[src/rtl/rr_arb4_ctrl.sv]
// Four-requester round-robin arbiter with registered one-hot grant and bounded hold time.
// Latency: req to gnt is 1 cycle; one grant-free gap cycle between grants. No backpressure; the grantee holds req.
module rr_arb4_ctrl #(
  parameter int MAX_HOLD = 16,
  parameter int CNT_W    = 5
) (
  input  logic       clk,
  input  logic       rst,
  input  logic [3:0] req,
  output logic [3:0] gnt,
  output logic [1:0] gnt_id,
  output logic       valid,
  output logic       timeout,
  output logic       any
);

  typedef enum logic [1:0] {IDLE, BUSY, GAP} state_t;

  localparam logic [CNT_W-1:0] HOLD_LAST = CNT_W'(MAX_HOLD - 1);

  state_t           state;
  logic [1:0]       pri;
  logic [CNT_W-1:0] cnt;
  logic [1:0]       pick;
  logic             pick_vld;
  logic [1:0]       idx;

  assign any = |req;

  // Scan from the highest offset down so the lowest offset from pri wins.
  always_comb begin
    pick     = 2'd0;
    pick_vld = 1'b0;
    idx      = 2'd0;
    for (int i = 3; i >= 0; i--) begin
      idx = pri + 2'(i);
      if (req[idx]) begin
        pick     = idx;
        pick_vld = 1'b1;
      end
    end
  end

  always_ff @(posedge clk) begin
    if (rst) begin
      state   <= IDLE;
      pri     <= 2'd0;
      cnt     <= '0;
      gnt     <= 4'b0000;
      gnt_id  <= 2'd0;
      valid   <= 1'b0;
      timeout <= 1'b0;
    end else begin
      timeout <= 1'b0;
      case (state)
        BUSY: begin
          if (!req[gnt_id]) begin
            // A release wins over a simultaneous timeout.
            gnt    <= 4'b0000;
            gnt_id <= 2'd0;
            valid  <= 1'b0;
            pri    <= gnt_id + 2'd1;
            state  <= GAP;
          end else if (MAX_HOLD != 0 && cnt == HOLD_LAST) begin
            gnt     <= 4'b0000;
            gnt_id  <= 2'd0;
            valid   <= 1'b0;
            timeout <= 1'b1;
            pri     <= gnt_id + 2'd1;
            state   <= GAP;
          end else if (cnt != '1) begin
            cnt <= cnt + 1'b1;
          end
        end
        default: begin
          if (pick_vld) begin
            gnt    <= 4'b0001 << pick;
            gnt_id <= pick;
            valid  <= 1'b1;
            cnt    <= '0;
            state  <= BUSY;
          end else begin
            gnt    <= 4'b0000;
            gnt_id <= 2'd0;
            valid  <= 1'b0;
            state  <= IDLE;
          end
        end
      endcase
    end
  end

endmodule

[config.mk]
export PLATFORM = ihp-sg13g2
export DESIGN_NAME = rr_arb4_ctrl
export DESIGN_NICKNAME = d
export VERILOG_FILES = /design/src/rtl/rr_arb4_ctrl.sv
export SDC_FILE = /design/constraint.sdc
export NUM_CORES = 1
export LEC_CHECK = 0
export ABC_AREA = 1
export BUFFER_PORTS_ARGS = -buffer_cell sg13g2_buf_2
export CORE_UTILIZATION = 32
export CTS_BUF_LIST = sg13g2_buf_16
export CTS_CLUSTER_SIZE = 5
export DETAILED_ROUTE_END_ITERATION = 8
export GPL_ROUTABILITY_DRIVEN = 0
export SYNTH_ARGS = -nofsm -noshare
export SYNTH_HDL_FRONTEND = slang
export SYNTH_SLANG_ARGS = --single-unit
[constraint.sdc]
create_clock -name clk -period 1.9 [get_ports clk]
set_input_delay 0.57 -clock clk [delete_from_list [all_inputs] [get_ports clk]]
set_output_delay 0.57 -clock clk [all_outputs]
set_load 0.03 [all_outputs]
## Yosys cells after proc, flatten, opt, wreduce, memory -nomap -nowiden

Index checks and enable logic that the tools add are counted.

| storage, ports and cells | value |
|---|---|
| word-level logic and storage cells | 75 |
| bits in registers | 17 |
| output and inout bits | 9 |

| cells by class | value |
|---|---|
| order comparisons | 5 |
| bitwise logic cells | 2 |
| reductions and logical operators | 5 |
| shift-type cells | 1 |
| equality and inequality tests | 8 |
| $add $sub $neg | 5 |
| mux-type cells | 42 |

Operators with widths:

| operator | count |
|---|---|
| two-way mux 2 bit | 13 |
| two-way mux 5 bit | 5 |
| two-way mux 4 bit | 4 |
| less-than comparator 2 x 3 -> 1 bit (second input constant) | 5 |
| two-way mux 1 bit | 15 |
| binary-select mux 1 bit (select 2 bit) | 5 |
| inequality test 2 bit (second input constant) | 3 |
| adder 5 x 1 -> 5 bit (second input constant) | 1 |
| equality test 5 x 4 -> 1 bit (second input constant) | 1 |
| inequality test 5 bit (second input constant) | 1 |
| adder 2 x 1 -> 2 bit (second input constant) | 2 |
| adder 2 bit (second input constant) | 2 |
| AND reduction 4 bit | 1 |
| OR reduction 4 bit | 1 |
| left shift 1 x 2 -> 4 bit (first input constant) | 1 |
| inequality test 3 bit (second input constant) | 1 |
| OR reduction 3 bit | 1 |
| equality test 2 x 1 -> 1 bit (second input constant) | 1 |
| inequality test 2 x 1 -> 1 bit (second input constant) | 1 |
| NOT 1 bit | 2 |
| AND reduction 2 bit | 1 |
| nonzero test 2 bit | 1 |

## Depth between registers and ports, before layout

Gate-level depths: netlist (run 1).

| logic depth | value |
|---|---|
| word-level depth | 10 |
| mapped depth | 13 |
| depth with buffers taken out | 12 |

## Worst setup path after synthesis (run 1)

OpenSTA, ideal clock, no wires.

| path | value |
|---|---|
| path type | input -> output |
| start point | input req[1] |
| end point | output any |
| buffers on the path | 0 |
| stages | 4 |
| setup slack | 0.382 ns |
| data required time | 1.330 ns |
| arrival time | 0.948 ns |
| path through | nor2_2 -> nor2_2 -> nor2_1 -> nand2_1 |

| between the ends | value |
|---|---|
| longest elaborated chain between the ends | 1 |

RTL lines:

| what | RTL line | text |
|---|---|---|
| start: declaration | 9 | `input logic [3:0] req,` |
| OR reduction 4 bit | 28 | `assign any = \|req;` |
| end: declaration | 14 | `output logic any` |

Every way passes these cells.

## Final worst setup path (run 1)

| path | value |
|---|---|
| start point | input req[0] |
| end point | output any |

The elaborated chain is that of the path after synthesis.

==> results of run 1 <==
==> synth_stat cells, types with 2 or more instances <==
library cell and instances:
inv_1 12, nand2_1 24, xor2_1 2, nand3_1 9, dfrbpq_1 16, nor2_1 14
nor2b_1 8, nor3_2 2, o21ai_1 7, nor2_2 8, a21oi_1 10, nand2_2 14
inv_2 2
==> power groups by stage <==
stage | clock, mW | combinational [mW] | sequential [mW]
4_1_cts | 0.504 | 0.302 | 0.545
5_1_grt | 0.518 | 0.341 | 0.549
6_report | 0.497 | 0.300 | 0.544
2_1_floorplan | 0 | 0.221 | 0.566
3_5_place_dp | 0 | 0.300 | 0.547
3_3_place_gp | 0 | 0.294 | 0.547
==> sequential cells by signal (all words and copies together), names as in the netlist <==
name / count
timeout: 1
pri: 2
gnt: 4
state: 2
gnt_id: 2
cnt: 5
==> cells by family after synthesis <==
group	after synthesis	share of synthesized area, %
and+or+nand+nor	82	39.0
xor gates and xnor gates	3	2.33
DFF	16	41.9
buffers and inverters	17	8.06
AOI/OAI and AO/OA	17	8.25
other	1	0.388
==> area by class of cell <==
type	instances	area, µm²
tie cells	16	116
fillers	351	3150
flip-flops and latches	16	784
inverters	15	98.0
repair buffers	16	142
clock buffers	5	227
multi-input cells	102	927
==> layer usage <==
metal	vias up	wire (µm)	track usage, %
Metal1	496	-	-
Metal2	378	1860	10.6
Metal3	8	1240	5.24
Metal4	0	29	0
Metal5	-	0	0
==> layout by cell type (no fill, tap or decap), drive strengths merged <==
cell / netlist / final
nand3: 9 / 9
nor2b: 8 / 8
xnor2: 1 / 1
o21ai: 7 / 7
inv: 15 / 15
a21oi: 10 / 10
dfrbpq: 16 / 16
buf: 2 / 21
nand2: 38 / 38
or2: 1 / 1
tiehi: 1 / 16
nand2b: 1 / 1
nor2: 22 / 22
xor2: 2 / 2
nor3: 3 / 3
==> worst max-delay path: stages <==
cell and delay [ns]:
buf_2 0.07, nand2_1 0.05, nand2_2 0.07, nor2_1 0.09
nand2_1 0.10, buf_2 0.13
==> worst min path at each step <==
stage                     endpoint    from  slack [ns]
after detailed placement    cnt[4]  cnt[4]        0.27
after CTS                   cnt[4]  cnt[4]        0.28
after global routing        cnt[4]  cnt[4]        0.30
after floorplan             cnt[4]  cnt[4]        0.25
final                       cnt[4]  cnt[4]        0.27
after global placement      cnt[4]  cnt[4]        0.27
==> through the flow <==
stage	cell area [µm²]	power, mW	std cells
final	2290	1.34	170
after global routing	2290	1.41	170
after CTS	2290	1.35	170
after detailed placement	2070	0.847	165
after global placement	2070	0.841	165
after floorplan	1980	0.787	151
==> results.md, run 1 <==
* Well Taps at 0
* Clk pwr share at 37.1%
* Share of layout cells above drive strength 1 at 27.1%
* Routed WL at 3.12 mm
* Worst setup SP type: primary input
* Hold Vio Cnt, Final at 0
* Cells on Worst Hold Path at 2
* Avg WL per Cell at 18.4 µm
* Initial DRC Count at 34
* Fin. max-slew vios at 0
* Switching power of the nets at 0.335 mW
* Yosys top cell area share at 41.9%
* Sequential share of the synthesized area at 41.9%
* Die ar. at 0.0124 mm²
* Tightest Pin Transition at 0.198 ns
* Maximum VDD drop at 4.40 mV
* Clk Latency, worst-skew pair at 0.13 ns
* Final hold slack at 0.272 ns
* Status: complete, no violations
* Logic pwr share at 22.4%
* PostCTS Resize Cnt at 0
* Fin util at 42.1%
* Die height at 111 µm
* Number of global-route vias before repair at 881
* Crit end category: primary output
* FMAX at 600 MHz
* Syn avg cell area at 13.7 µm²
* Total gr overflow at 0
* Headroom to the max-slew limit at 92.1%
* Pre-CTS setup slack at 0.230 ns
* IO Pins at 15
* PwrDens at 585 mW/mm²
* Sw frac at 24.9%
* Crit path max fanout at 3
* Pin count of the biggest net entering global routing at 9
* Worst reg2reg path endpoint: gnt[3]
* Area leader, netlist: dfrbpq_1
* Clk sink count at 16
* Crit path capture: any
* Antenna viol nets, final at 0
* Root Driver: buf_16
* Syn Inst Count at 136
* Final setup viols at 0
* Initial Util at 34.3%
* Static leakage at 208 nW
* Mapped cell area at 0.00187 mm²
* Netlist cell types at 21
* Area Overhead vs Synth at 22.7%
* Vias/cell at 5.19
* Worst setup path class: primary input to primary output
* Core ar. at 0.00545 mm²
* Global-route wire length before repair at 5.18 mm
* Worst hold path type: register to register
* Yosys warning total at 1
* Pint at 1.01 mW
* WP data required at 1.33 ns
* Reg-to-Reg Start: pri[0]
* Setup_tns at 0 ns
* Post-synth top flop: dfrbpq_1
* Clock transition at the registers of the reported paths at 0.02 ns
* Vias at 882
* Post-cts hold buffer count at 0
* CTS H-tree depth at 2
* Worst Skew at 0.000527 ns
* Max cap viols at 0
* Gr usage total at 3.79%
* Post-DP HPWL at 2.56 mm
* DR DRC count at 0
* Clk buf depth at 2
* DRT Pass-1 Iters at 4
* Period utilization at 87.7%
* Row cnt at 19
* R2R depth at 10
* Synth top area cells: dfrbpq_1 (42%), nand2_1 (9.3%), nand2_2 (8.2%), nor2_1 (5.4%), a21oi_1 (4.9%)
* Worst EP arrival at 1.10 ns
* Initial antenna violation count at 0
* Total CTS buffers at 5
* RSZ-0062 raised after global routing: no
* Max-fanout violation count at 0
* TritonCTS clock tree: done
* Post-CTS Setup Repair Bufs at 0
* Antenna fix cells at 0
* Setup ws final at 0.234 ns
* Final net count at 178
* Die Width at 111 µm
* Crit path time final at 1.67 ns
* Beginning of the critical path: req[0]
* Yosys reg bits at 16
* R2R Setup Slk at 0.55 ns
* IO buf count at 14
* Seq pwr share at 40.6%
Power figures use the tool's default switching activity.
==> run 2: changes to the inputs <==
Settings changed: RECOVER_POWER from default to 50.
==> results.md, run 2 (same netlist as run 1, synthesis figures left out) <==
* Status: complete, no violations
* Crit path time final at 1.65 ns
* Die height at 111 µm
* Share of layout cells above drive strength 1 at 20.6%
* Logic pwr share at 21.9%
* Die ar. at 0.0124 mm²
* Number of flip-flops in the largest register at 5
* Worst EP arrival at 1.08 ns
* Switching power of the nets at 0.333 mW
* Pint at 1.00 mW
* Clock transition at the registers of the reported paths at 0.02 ns
* Metal4 WL at 13 µm
* PostCTS Resize Cnt at 0
* Largest Register: cnt
* Sequential Area at 784 µm²
* TritonCTS clock tree: done
* Max cap viols at 0
* Global-route wire length before repair at 5.18 mm
* IO buf count at 14
* Root Driver: buf_16
* Post-route insts no fill at 170
* Tightest Pin Transition at 0.199 ns
* CP bufs+invs at 2
* DP Area at 0.00207 mm²
* Final Cell Area at 0.00227 mm²
* Maximum VDD drop at 4.38 mV
* Crit path max fanout at 3
* Headroom to the max-slew limit at 92.0%
* Number of global-route vias before repair at 881
* Area Overhead vs Synth at 21.5%
* Initial Util at 34.3%
* Placed Instances at 165
* Core ar. at 0.00545 mm²
* Routed length on Metal3 at 1.23 mm
* WP data required at 1.33 ns
* Pin count of the biggest net entering global routing at 9
* PwrDens at 587 mW/mm²
* Antenna viol nets, final at 0
* Clk pwr share at 37.3%
* Max-fanout violation count at 0
* Post-DP HPWL at 2.56 mm
* Worst path top cell family by delay: simple AND/OR/NAND/NOR gates
* FMAX at 606 MHz
* Clk sink count at 16
* DR DRC count at 0
* Sw frac at 25.0%
* Top Registers: cnt (5), gnt (4)
* CP Cell Sequence: buf_1 > nor2_2 > nor2_2 > nor2_1 > nand2_1 > buf_2
* Area occupied by multi-input gates at 920 µm²
* Period utilization at 86.8%
* Initial DRC Count at 35
* Most frequent cells in the layout: nand2_1 (26), dfrbpq_1 (16), tiehi (16)
* Crit end category: primary output
* Gr usage total at 3.79%
* Final setup viols at 0
* Worst Skew at 0.000527 ns
* Worst setup path class: primary input to primary output
* Post-cts hold buffer count at 0
* Static leakage at 209 nW
* Commonest non-fill, non-tap cell in the layout: nand2_1
* Vias at 871
* Final net count at 178
* Antenna fix cells at 0
* Post-CTS Setup Repair Bufs at 0
* Row cnt at 19
* Worst hold path type: register to register
* Total CTS buffers at 5
* CP peak stage delay at 0.12 ns
* Hold Vio Cnt, Final at 0
* Fill cells at 353
* Seq pwr share at 40.8%
* Routed WL at 3.10 mm
* Critical path's most frequent cell: nor2_2
* Worst setup SP type: primary input
* Avg WL per Cell at 18.3 µm
* Fin. max-slew vios at 0
* Metal2 Wirelength at 1.86 mm
* Total gr overflow at 0
* Vias/cell at 5.12
* DRT Pass-1 Iters at 4
* Die Width at 111 µm
* Initial antenna violation count at 0
* Slowest stage cell, crit path: buf_2
* Well Taps at 0
* Top Layer Used: Metal4
* IO Pins at 15
* Clk Latency, worst-skew pair at 0.13 ns
* Setup_tns at 0 ns
* R2R Setup Slk at 0.55 ns
* CTS H-tree depth at 2
* Clk buf depth at 2
* RSZ-0062 raised after global routing: no
## run 2: changes by cell type in the layout (fill, tap and decap cells not counted)
| cell | delta |
|---|---|
| buf_1 | +9 |
| buf_2 | -9 |
| nand2_1 | +2 |
| nand2_2 | -2 |
## run 2: layout make-up
| class | count | share of cell area [%] |
|---|---|---|
| multi-input combinational | 102 | 40.5 |
| sequential | 16 | 34.5 |
| clock buffer | 5 | 9.99 |
| timing repair buffer | 16 | 5.52 |
| tie | 16 | 5.12 |
| inverter | 15 | 4.32 |
## run 2: path summary, 6_finish.rpt
kind / start / cells after the start / to
setup / recovery: req[2] / 6 / any
hold / removal: cnt[4] / 2 / cnt[4]
setup reg to reg: pri[0] / 10 / gnt[3]
hold reg to reg: cnt[4] / 2 / cnt[4]
## run 2: per-stage QoR
step           utilization, %  setup WS [ns]  hold WS [ns]  power (mW)
6_report                 41.7          0.251         0.272        1.33
5_1_grt                  41.7          0.213         0.297        1.40
4_1_cts                  42.1          0.229         0.277        1.35
3_5_place_dp             37.9          0.230         0.271       0.847
3_3_place_gp             37.9          0.253         0.272       0.841
2_1_floorplan               -          0.382         0.254       0.787
## run 2: worst register-to-register path, stage by stage, from the launching register on
cell      delay (ns)
dfrbpq_1        0.25
buf_1           0.23
nor2_2          0.10
nor3_2          0.12
nor2_1          0.07
nand2_2         0.04
nand3_1         0.12
nand2_2         0.09
nor2b_1         0.11
nor2b_1         0.05
nor2_1          0.05
## run 2: power groups by stage
stage | clock (mW) | combinational (mW) | sequential (mW)
after floorplan | 0 | 0.221 | 0.566
after global placement | 0 | 0.294 | 0.547
after detailed placement | 0 | 0.300 | 0.547
after CTS | 0.504 | 0.302 | 0.545
after global routing | 0.518 | 0.332 | 0.549
final | 0.498 | 0.291 | 0.544
## run 2: layer usage
metal,up-vias,GRT usage [%]
Metal1,496,-
Metal2,373,10.6
Metal3,2,5.24
Metal4,0,0
Metal5,-,0
